`src/rtl/packet_xor_recover.sv`:
```
// packet_xor_recover: XOR-accumulates k_num packets to rebuild one erased packet; PACKET_XOR_RECOVER_CHECK_EN adds out_zero.
// Latency: out_valid the cycle after the last accepted beat; backpressure: in_ready only in ACCUM, out_packet held until out_ready.
module packet_xor_recover #(
  parameter int K_MAX         = 128,
  parameter int W             = 4,
  parameter int PACKET_LENGTH = 2,
  parameter int CNT_W         = $clog2(K_MAX + 1)
) (
  input  logic                                 clk,
  input  logic                                 rst_n,
  input  logic                                 start,
  input  logic [CNT_W-1:0]                     k_num,
  input  logic                                 in_valid,
  output logic                                 in_ready,
  input  logic [0:W-1][PACKET_LENGTH-1:0]      in_packet,
  output logic                                 out_valid,
  input  logic                                 out_ready,
  output logic [0:W-1][PACKET_LENGTH-1:0]      out_packet,
  output logic                                 busy,
`ifdef PACKET_XOR_RECOVER_CHECK_EN
  output logic                                 out_zero,
`endif
  output logic                                 err
);

  localparam logic [CNT_W-1:0] K_MAX_C = CNT_W'(K_MAX);
  localparam logic [CNT_W-1:0] ONE_C   = CNT_W'(1);

  typedef enum logic [1:0] {
    IDLE  = 2'd0,
    ACCUM = 2'd1,
    OUT   = 2'd2
  } state_t;

  state_t                           state;
  state_t                           state_nxt;
  logic [CNT_W-1:0]                 remain;
  logic [0:W-1][PACKET_LENGTH-1:0]  acc;
  logic                             err_q;
  logic                             k_ok;
  logic                             start_ok;
  logic                             start_bad;
  logic                             in_fire;

  assign k_ok      = (k_num != '0) && (k_num <= K_MAX_C);
  assign start_ok  = (state == IDLE) && start && k_ok;
  assign start_bad = (state == IDLE) && start && !k_ok;
  assign in_fire   = in_valid && in_ready;

  always_ff @(posedge clk) begin
    if (!rst_n) begin
      state <= IDLE;
    end else begin
      state <= state_nxt;
    end
  end

  // Handshake outputs decode only the state register, so no in_* -> out_* path.
  always_comb begin
    state_nxt = state;
    in_ready  = 1'b0;
    out_valid = 1'b0;
    busy      = 1'b1;
    case (state)
      IDLE: begin
        busy = 1'b0;
        if (start_ok) begin
          state_nxt = ACCUM;
        end
      end
      ACCUM: begin
        in_ready = 1'b1;
        if (in_valid && (remain == ONE_C)) begin
          state_nxt = OUT;
        end
      end
      OUT: begin
        out_valid = 1'b1;
        if (out_ready) begin
          state_nxt = IDLE;
        end
      end
      default: begin
        state_nxt = IDLE;
      end
    endcase
  end

  always_ff @(posedge clk) begin
    if (!rst_n) begin
      acc    <= '0;
      remain <= '0;
      err_q  <= 1'b0;
    end else begin
      err_q <= start_bad;
      if (start_ok) begin
        acc    <= '0;
        remain <= k_num;
      end else if (in_fire) begin
        for (int w = 0; w < W; w++) begin
          acc[w] <= acc[w] ^ in_packet[w];
        end
        remain <= remain - ONE_C;
      end
    end
  end

  assign out_packet = acc;
  assign err        = err_q;

`ifdef PACKET_XOR_RECOVER_CHECK_EN
  assign out_zero = out_valid && (acc == '0);
`endif

endmodule

```
`config.mk`:
```
export PLATFORM = ihp-sg13g2
export DESIGN_NAME = packet_xor_recover
export DESIGN_NICKNAME = d
export VERILOG_FILES = /design/src/rtl/packet_xor_recover.sv
export SDC_FILE = /design/constraint.sdc
export NUM_CORES = 1
export LEC_CHECK = 0
export ABC_AREA = 1
export BUFFER_PORTS_ARGS = -buffer_cell sg13g2_buf_2
export CORE_UTILIZATION = 48
export DETAILED_ROUTE_END_ITERATION = 8
export MAX_ROUTING_LAYER = Metal4
export PLACE_DENSITY = 0.77
export SLEW_MARGIN = 20
export SYNTH_ARGS = -nofsm -noshare
export SYNTH_HDL_FRONTEND = slang
export SYNTH_SLANG_ARGS = --single-unit
export TNS_END_PERCENT = 1
```
`constraint.sdc`:
```
create_clock -name clk -period 0.85 [get_ports clk]
set_input_delay 0.085 -clock clk [delete_from_list [all_inputs] [get_ports clk]]
set_output_delay 0.085 -clock clk [all_outputs]
set_load 0.03 [all_outputs]
```
== Yosys cells after proc, flatten, opt, wreduce, memory -nomap -nowiden ==
Index checks and enable logic that the tools add are counted.

* Output and inout bits: 12
* Word-level logic and storage cells: 41
* Input bits: 21
* Bits in registers: 19

* Bitwise gates (word level): 5
* $lt $le $gt $ge: 1
* Eq/ne operators: 6
* Reductions and logical operators: 12
* $add $sub $neg: 1
* Muxes and demuxes: 9

{| class="wikitable"
|+ Operator list
! kind !! number
|-
| $mux W8 || 2
|-
| $eq A8 B1 Y1 const B || 1
|-
| $le A8 B8 Y1 const B || 1
|-
| $reduce_bool A8 Y1 || 1
|-
| $sub A8 B1 Y8 const B || 1
|-
| $xor A2 B2 Y2 || 4
|-
| $logic_and A1 B1 Y1 || 6
|-
| $mux W2 || 3
|-
| $ne A2 B2 Y1 const B || 3
|-
| $pmux W2 S3 || 1
|-
| $mux W1 || 3
|-
| $reduce_and A3 Y1 || 1
|-
| $eq A2 B1 Y1 const B || 1
|-
| $eq A2 B2 Y1 const B || 1
|-
| $logic_not A2 Y1 || 1
|-
| $reduce_bool A2 Y1 || 1
|-
| $reduce_or A2 Y1 || 1
|-
| $logic_not A1 Y1 || 1
|-
| $not A1 Y1 || 1
|}

== Depth between registers and ports, before layout ==
Gate-level depths: netlist of run 1.

* Word-level depth: 5
* Mapped depth: 10
* Depth with buffers taken out: 10

== Worst setup path after synthesis of run 1 ==
Ideal clock, no wire load.

* Path type: register to register
* Start: register state[0]
* End: register remain[6]
* Setup time: 0.122 ns
* Clock period less this slack: 1.009 ns
* Setup slack: -0.159 ns
* Data required time: 0.728 ns
* Stages on the path, launching flop included: 9
* Path buffers: 1
* Arrival: 0.887 ns
* Cells stage by stage: dfrbpq_1 -> inv_4 -> nand2_2 -> nor2b_2 -> nand3_1 -> buf_4 -> nand2_1 -> nand2_1 -> a21oi_2

* Cells in the longest elaborated chain, start to end: 4
* Elaborated cells on any way between the ends: 8
* Classes of those cells: 1 x eq/ne; 2 x mux; 5 x reduce/logical

{| class="wikitable"
|+ Ends and longest elaborated chain
! element !! RTL line !! source
|-
| start, declared || 35 || <nowiki>state_t state;</nowiki>
|-
| start signal, assigned || 54 || <nowiki>state <= state_nxt;</nowiki>
|-
| $eq A2 B1 Y1 / $logic_not A2 Y1 (equally long branches) || 64, 46 ||
|-
| $mux W1 / $logic_and A1 B1 Y1 (equally long branches) || 64, 46 ||
|-
| $logic_and A1 B1 Y1, on equally long branches || 48, 46 ||
|-
| $reduce_bool A2 Y1 (no source line) / $mux W8 (equally long branches) || -- ||
|-
| end signal, assigned || 98 || <nowiki>remain <= k_num;</nowiki>
|-
| end signal, assigned || 103 || <nowiki>remain <= remain - ONE_C;</nowiki>
|-
| end, declared || 37 || <nowiki>logic [CNT_W-1:0] remain;</nowiki>
|}

Parallel ways exist; a longest one is shown, timed or not.
A chain may end at the register's enable or synchronous reset.

== Final worst setup path of run 1 ==
* Start: register state[1]
* End: register remain[0]

Same word-level chain as after synthesis.

==> flow_metrics.py, run 1 <==
metrics = {
    "status": {
        "status": "finished with violations",
        "violations": "negative setup slack",
    },
    "synth": {
        "synth_seq_cells": 19,
        "avgSynthCellArea_um2": 14.1,
        "syn-cell-area_um2": 2090,
        "synth_largest_area_cell": "dfrbpq_1",
        "synth_seq_area_share": 0.445,
        "synth_most_common_cell": "nand2_1",
        "ys_types": 24,
        "netlist.area_leader.share": 0.445,
        "synth_warnings": 1,
        "syn_inst": 149,
        "synth-main-ff-cell": "dfrbpq_1",
        "synth_area_leaders": "dfrbpq_1 (44%), nand2_1 (8.3%), nor2_1 (6.2%)",
        "yosys-top-cells-count": "nand2_1 (24), dfrbpq_1 (19), nor2_1 (18), inv_1 (15), a21oi_1 (13)",
    },
    "clocking": {
        "clk_latency_ns": 0.19,
        "clockBufferDepth": 2,
        "clkSlewWorstSetupHoldPaths_ns": 0.06,
        "clock-sinks": 19,
        "ctsRootBufferMaster": "buf_2",
        "cts-buffers-inserted": 5,
        "htreeDepth": 2,
        "cts_tree": "built",
    },
    "sta": {
        "grt_setup_unrepaired": "true",
        "worst_pin_slew_ns": 0.146,
        "finalSetupViolations": 17,
        "period_needed_ns": 0.912,
        "fanout_violations": 0,
        "slew_headroom": 0.942,
        "hold_viol_final": 0,
        "fin_ws_ns": -0.0616,
        "hold_ws_ns": 0.102,
        "skew_ns": 0.00814,
        "timing.fmax_mhz": 1100,
        "slew_viol_final": 0,
        "timing.final.crit_share": 1.07,
    },
    "placed_design": {
        "gp_congestion": 0.609,
        "portBuffers": 32,
        "dp_hpwl_um": 3450,
        "dpl_cell_area_um2": 2790,
        "dp_cells": 231,
    },
    "power_and_ir_drop": {
        "power_mw": 2.03,
        "combPwrFrac": 0.207,
        "power_per_cell_area_nw_per_um2": 692,
        "ir_worst_vdd_uv": 6270,
        "p_sw_frac": 0.224,
        "clockPowerShare": 0.153,
        "internal_power_mw": 1.58,
        "p_switching_mw": 0.456,
        "p_seq_frac": 0.640,
        "leakage_nw": 93.7,
    },
    "grt": {
        "grtUsageTotal": 0.0898,
        "antenna_found_initial": 0,
        "grt_pass1_wl_um": 7370,
        "grt-ovfl-total": 0,
        "grt_pass1_vias": 1206,
        "grt_max_degree": 9,
    },
    "worst_setup_path": {
        "reg2reg_from": "state[1]",
        "cp-end-kind": "register",
        "cp_max_fo": 8,
        "critPathLaunch": "state[1]",
        "critPathArrivalTime_ns": 0.98,
        "r2r_slack_ns": -0.06,
        "required_ns": 0.92,
        "cp-start-kind": "register",
        "crit_type": "register to register",
    },
    "floorplan": {
        "num_rows": 17,
        "dieArea_um2": 10200,
        "tap-cell-count": 0,
        "io_pins": 33,
        "initial_core_util": 0.495,
        "fp.dieH_um": 101,
        "core_area_um2": 4230,
        "die_x_um": 101,
    },
    "detailed_routing": {
        "dr.pass1.iters": 4,
        "topRoutingLayerUsed": "Metal4",
        "wl_metal4_um": 150,
        "via_count": 1163,
        "drc": 0,
        "viasPerCell": 4.85,
        "wl_per_cell_um": 18.5,
        "postRouteAntennaNets": 0,
        "drtIter0Drc": 103,
        "wl_metal3_um": 1640,
        "metal2_length_um": 2660,
        "drt_wl_total_um": 4450,
    },
    "layout": {
        "multi_input_comb_area_um2": 1090,
        "nFillCells": 232,
        "fin_cells": 240,
        "finalInstanceArea_um2": 2940,
        "final_util": 0.695,
        "diodes": 0,
        "area_growth_pct": 40.3,
        "final-seq-area_um2": 938,
        "drive_gt1_frac": 0.338,
        "nets": 262,
    },
    "hold_path": {
        "hold_class": "input port to register",
        "hp-start": "rst_n",
    },
    "run": {
        "cap_violations": 0,
    },
}
==> critical path: stages, from the launching register on <==
cell and delay (ns):
dfrbpq_2 0.20, buf_1 0.08, nor2_2 0.06, nand2_2 0.08, buf_8 0.10, buf_1 0.09, xnor2_1 0.10, a21oi_1 0.09
==> area by class of cell <==
class | count | share of cell area
multi-input combinational | 109 | 0.370
sequential | 19 | 0.319
timing repair buffer | 70 | 0.211
tie | 19 | 0.0469
inverter | 17 | 0.0358
clock buffer | 5 | 0.0154
clock inverter | 1 | 0.00185
==> metal layers <==
| layer | global-route usage | up-vias |
|---|---|---|
| Metal2 | 0.182 | 475 |
| Metal4 | 0 | 0 |
| Metal1 | - | 656 |
| Metal5 | - | - |
| Metal3 | 0.0881 | 32 |
==> registers in the layout, summed over array words and instances, names as in the netlist <==
register	count
err	1
state	2
remain	8
out_packet	8
==> path summary, 6_finish.rpt <==
kind / cells after the start / to
setup / recovery: 7 / remain[0]
hold / removal: 3 / err
setup reg to reg: 7 / remain[0]
hold reg to reg: 2 / out_packet[2]
==> power groups by stage <==
stage,combinational [mW],clock (mW),sequential (mW)
CTS,0.398,0.320,1.30
finish,0.421,0.312,1.30
global route,0.466,0.359,1.30
global placement,0.370,0,1.31
floorplan,0.211,0,1.32
detailed placement,0.383,0,1.31
==> metrics by stage <==
step,TNS [ns],setup slack (ns)
final,-0.611,-0.0616
after global routing,-2.06,-0.138
after CTS,-0.306,-0.0401
after detailed placement,-1.04,-0.0750
after global placement,-0.396,-0.0510
after floorplan,-1.67,-0.124
==> placed cells by master, fill, tap and decap left out, drive strengths merged <==
cell | Yosys | layout
nand3b | 1 | 1
inv | 17 | 18
nand3 | 9 | 9
nand2 | 30 | 30
xor2 | 9 | 9
xnor2 | 1 | 1
nand2b | 2 | 2
nand4 | 5 | 5
a21o | 1 | 1
buf | 3 | 75
o21ai | 4 | 4
nor3 | 2 | 2
dfrbpq | 19 | 19
nor2 | 23 | 23
and3 | 2 | 2
a21oi | 14 | 14
tiehi | 1 | 19
nor2b | 6 | 6
==> logic make-up after synthesis <==
logic type / after synthesis / synth area share
AND/OR/NAND/NOR: 80 / 0.331
flip-flops: 19 / 0.445
AO/OA/AOI/OAI: 19 / 0.0867
other: 1 / 0.00347
XOR/XNOR: 10 / 0.0693
buffers and inverters: 20 / 0.0650
==> what timing repair did <==
item / in CTS / in global routing
setup endpoints to repair: 17 / 19
setup buffers: 0 / 3
hold buffers: 0 / 0
resized for setup: 11 / 9
pin swaps: 3 / 9
Note: power is estimated with default switching activity, not from simulation.
==> run 2, diff against run 1 <==
--- a/config.mk
+++ b/config.mk
@@ -12,4 +12,5 @@
 export MAX_ROUTING_LAYER = Metal4
 export PLACE_DENSITY = 0.77
+export REMOVE_ABC_BUFFERS = 1
 export SLEW_MARGIN = 20
 export SYNTH_ARGS = -nofsm -noshare
==> constraint.sdc (replaced) <==
create_clock -name clk -period 0.85 [get_ports clk]
set_input_delay 0.1275 -clock clk [delete_from_list [all_inputs] [get_ports clk]]
set_output_delay 0.1275 -clock clk [all_outputs]
set_load 0.03 [all_outputs]
==> run 2 against run 1 <==
The flow still finishes with violations (negative setup slack). Wire length rose by 2.1%. Critical path depth up 1. Non-clock buffer count increased by 3. Total power rose by 0.32%. Die area unchanged. Clock power about the same. Register-to-register slack got worse by 0.03 ns. Global-route usage increased by 0.11 points. Sequential power about the same. Sequential share of layout area down 0.14 points. Largest cell class unchanged. Largest power group unchanged. Highest routed layer unchanged.
==> flow_metrics.py, run 2 (synthesis results as in run 1) <==
metrics = {
    "floorplan": {
        "num_rows": 17,
        "die_x_um": 101,
        "fp.dieH_um": 101,
        "tap-cell-count": 0,
        "core_area_um2": 4230,
        "io_pins": 33,
        "initial_core_util": 0.495,
        "dieArea_um2": 10200,
    },
    "worst_setup_path": {
        "critPathArrivalTime_ns": 1.02,
        "critPathMostFrequentCell": "nand2_2",
        "cp_slowest_stage_delay_ns": 0.20,
        "cp_max_fo": 8,
        "crit_type": "register to register",
        "cp-end-kind": "register",
        "crit_chain": "inv_4 -> nand2_2 -> nor2b_2 -> nand3_1 -> buf_1 -> buf_2 -> nand2_2 -> nor2_1",
        "required_ns": 0.93,
        "cp-start-kind": "register",
        "cpMaxStageDelayCell": "dfrbpq_2",
    },
    "placed_design": {
        "gp_congestion": 0.607,
        "dp_hpwl_um": 3610,
        "preCtsSetupSlack_ns": -0.142,
        "dp_cells": 235,
        "dpl_cell_area_um2": 2790,
        "portBuffers": 32,
    },
    "grt": {
        "grtUsageTotal": 0.0909,
        "grt-ovfl-total": 0,
        "grt_pass1_vias": 1251,
        "grt_pass1_wl_um": 7340,
        "antenna_found_initial": 0,
        "grt_max_degree": 9,
    },
    "sta": {
        "slew_viol_final": 0,
        "skew_ns": 0.00514,
        "worst_pin_slew_ns": 0.157,
        "slew_headroom": 0.938,
        "grt_setup_unrepaired": "true",
        "timing.fmax_mhz": 1060,
        "hold_viol_final": 0,
        "timing.final.crit_share": 1.11,
        "hold_ws_ns": 0.144,
        "fin_ws_ns": -0.0938,
        "setup-tns-final_ns": -1.24,
        "fanout_violations": 0,
        "period_needed_ns": 0.944,
        "finalSetupViolations": 17,
    },
    "clocking": {
        "cts_hold_buffers": 0,
        "clkSlewWorstSetupHoldPaths_ns": 0.06,
        "cts-buffers-inserted": 5,
        "cts_tree": "built",
        "clk_latency_ns": 0.19,
        "ctsRootBufferMaster": "buf_2",
        "clockBufferDepth": 2,
        "htreeDepth": 2,
        "clock-sinks": 19,
    },
    "detailed_routing": {
        "postRouteAntennaNets": 0,
        "wl_per_cell_um": 18.7,
        "via_count": 1200,
        "drc": 0,
        "viasPerCell": 4.94,
        "drtIter0Drc": 55,
        "dr.pass1.iters": 4,
        "drt_wl_total_um": 4540,
    },
    "power_and_ir_drop": {
        "ir_worst_vdd_uv": 5770,
        "power_mw": 2.04,
        "power_per_cell_area_nw_per_um2": 693,
        "leakage_nw": 97.8,
    },
    "layout": {
        "drive_gt1_frac": 0.288,
        "fin_cells": 243,
        "mostFrequentLayoutCell": "buf_2",
        "nets": 265,
        "final_util": 0.697,
        "final_cell_mix": "buf_2 (39), buf_1 (34), nand2_1 (22)",
        "area_growth_pct": 40.6,
        "nFillCells": 211,
        "diodes": 0,
        "finalInstanceArea_um2": 2940,
    },
    "status": {
        "violations": "negative setup slack",
        "status": "finished with violations",
    },
    "hold_path": {
        "hold_class": "input port to register",
    },
    "run": {
        "cap_violations": 0,
    },
}
==> run 2: per-layer routing <==
| layer | vias up | wire, um | track usage |
|---|---|---|---|
| Metal5 | - | 0 | - |
| Metal3 | 38 | 1540 | 0.0788 |
| Metal2 | 503 | 2770 | 0.190 |
| Metal1 | 659 | - | - |
| Metal4 | 0 | 228 | 0.00803 |
==> run 2: cell type report <==
type	instances	area [um^2]	share of cell area
Timing Repair Buffer	73	664	0.226
Multi-Input combinational cell	109	1050	0.357
Sequential cell	19	936	0.318
Clock inverter	1	5.44	0.00185
Inverter	17	105	0.0357
Clock buffer	5	45.4	0.0154
Tie cell	19	138	0.0468
==> run 2: critical path: cells and delay by family, from the launching register on <==
kind          cells  cell delay (ns)
simple gates      5             0.42
buf+inv           3             0.22
flops             1             0.20
==> run 2: final timing paths <==
| path | start | end | slack (ns) | cells after the start |
|---|---|---|---|---|
| max | state[0] | out_packet[5] | -0.09 | 8 |
| min | rst_n | err | 0.14 | 3 |
| max reg2reg | state[0] | out_packet[5] | -0.09 | 8 |
| min reg2reg | out_packet[2] | out_packet[2] | 0.35 | 2 |
==> run 2: report_power, final <==
part           switching, mW  total (mW)  internal, mW
clock network          0.190       0.311         0.121
logic                  0.234       0.432         0.198
registers             0.0258        1.30          1.27
==> run 2: repair_timing <==
action                     4_1_cts  5_1_grt
pin swaps                        2        1
setup endpoints to repair       17       20
setup buffers                    2        0
resized for setup               12        8
==> run 3, diff against run 2 <==
clock period = 0.8 ns   (was 0.85 ns; I/O delays follow)
==> run 3 against run 2 <==
The flow still finishes with violations (negative setup slack). Register-to-register slack got worse by 0.098 ns. Combinational power rose by 17%. Clock power is 8.7% higher. Critical path type unchanged.
==> flow_metrics.py, run 3 (synthesis results as in run 1) <==
metrics = {
    "layout": {
        "area_growth_pct": 44.8,
        "drive_gt1_frac": 0.339,
        "mostFrequentLayoutCell": "buf_2",
        "multi_input_comb_area_um2": 1090,
        "nFillCells": 199,
        "diodes": 0,
        "finalInstanceArea_um2": 3030,
        "final_cell_mix": "buf_2 (40), buf_1 (37), nand2_1 (19), tiehi (19), dfrbpq_1 (14)",
        "final-seq-area_um2": 940,
        "nets": 270,
    },
    "grt": {
        "grt_use_metal2": 0.211,
        "antenna_found_initial": 0,
        "grtUsageTotal": 0.0975,
        "busiest_layer": "Metal2",
        "grt_use_metal4": 0,
        "grt_use_metal3": 0.0857,
        "grt_max_degree": 9,
        "grt-ovfl-total": 0,
        "grt_pass1_vias": 1262,
        "grt_pass1_wl_um": 7900,
    },
    "detailed_routing": {
        "dr.pass1.iters": 4,
        "metal2_length_um": 3020,
        "wl_metal4_um": 285,
        "drc": 0,
        "postRouteAntennaNets": 0,
        "wl_metal3_um": 1630,
        "drtIter0Drc": 74,
        "viasPerCell": 5.03,
        "drt_wl_total_um": 4930,
        "via_count": 1247,
        "wl_per_cell_um": 19.9,
    },
    "power_and_ir_drop": {
        "power_mw": 2.22,
        "leakage_nw": 95.8,
        "power_per_cell_area_nw_per_um2": 734,
        "ir_worst_vdd_uv": 4920,
    },
    "status": {
        "status": "finished with violations",
        "violations": "negative setup slack",
    },
    "worst_setup_path": {
        "crit_type": "register to register",
        "cp_max_fo": 4,
        "critPathArrivalTime_ns": 1.07,
        "cp-end-kind": "register",
        "required_ns": 0.88,
        "cp-start-kind": "register",
    },
    "clocking": {
        "clk_latency_ns": 0.19,
        "cts-buffers-inserted": 5,
        "ctsRootBufferMaster": "buf_2",
        "clkSlewWorstSetupHoldPaths_ns": 0.06,
        "htreeDepth": 2,
        "clock-sinks": 19,
        "clockBufferDepth": 2,
        "cts_tree": "built",
        "cts_hold_buffers": 0,
    },
    "hold_path": {
        "hold_class": "input port to register",
    },
    "sta": {
        "fin_ws_ns": -0.192,
        "worst_pin_slew_ns": 0.148,
        "slew_viol_final": 0,
        "setup-tns-final_ns": -2.44,
        "slew_headroom": 0.941,
        "fanout_violations": 0,
        "timing.fmax_mhz": 1010,
        "finalSetupViolations": 17,
        "period_needed_ns": 0.992,
        "grt_setup_unrepaired": "true",
        "skew_ns": 0.00837,
        "timing.final.crit_share": 1.24,
        "hold_viol_final": 0,
    },
    "placed_design": {
        "dpl_cell_area_um2": 2800,
        "dp_hpwl_um": 3860,
        "preCtsSetupSlack_ns": -0.201,
        "portBuffers": 32,
        "gp_congestion": 0.607,
    },
    "floorplan": {
        "tap-cell-count": 0,
        "io_pins": 33,
        "die_x_um": 101,
        "num_rows": 17,
        "initial_core_util": 0.495,
        "core_area_um2": 4230,
        "dieArea_um2": 10200,
        "fp.dieH_um": 101,
    },
    "run": {
        "cap_violations": 0,
    },
}
[run 3: final cells by class]
| class | count | share of cell area |
|---|---|---|
| clock buffers | 5 | 0.0150 |
| multi-input cells | 109 | 0.358 |
| repair buffers | 78 | 0.234 |
| clock inverters | 1 | 0.00180 |
| inverters | 17 | 0.0359 |
| tie cells | 19 | 0.0455 |
| flip-flops and latches | 19 | 0.310 |
[run 3: what timing repair did]
item | CTS | global route
setup endpoints to repair | 20 | 22
pin swaps | 5 | 6
setup buffers | 5 | 1
resized for setup | 23 | 11
[run 3: worst max-delay path, cell delays in order (launching register included)]
cell and delay [ns]:
dfrbpq_2 0.21, buf_2 0.08, nor3_2 0.14, buf_1 0.11, nand2_2 0.06, nand2_2 0.03, a21o_1 0.09, nand2_1 0.05
nor2_1 0.06, nor2b_1 0.04
[run 3: where the power goes]
part | internal (mW) | switching, mW
clock network | 0.128 | 0.210
registers | 1.35 | 0.0290
logic | 0.231 | 0.275
[run 3: path summary, 6_finish.rpt]
kind              slack, ns  cells past startpoint            end          start
setup / recovery      -0.19                      9      remain[5]      remain[0]
hold / removal         0.13                      3      remain[0]          rst_n
setup reg to reg      -0.19                      9      remain[5]      remain[0]
hold reg to reg        0.34                      2  out_packet[5]  out_packet[5]
[run 3: per-stage QoR]
stage / cells / utilization / hold WS (ns)
floorplan: 164 / - / 0.206
detailed placement: 236 / 0.662 / 0.331
CTS: 247 / 0.707 / 0.124
global route: 248 / 0.717 / 0.122
global placement: 236 / 0.662 / 0.327
finish: 248 / 0.717 / 0.130
[run 3: metal layers]
layer	up-vias	part of all wire
Metal1	675	-
Metal2	518	0.61
Metal3	54	0.33
Metal4	0	0.058
Metal5	-	0
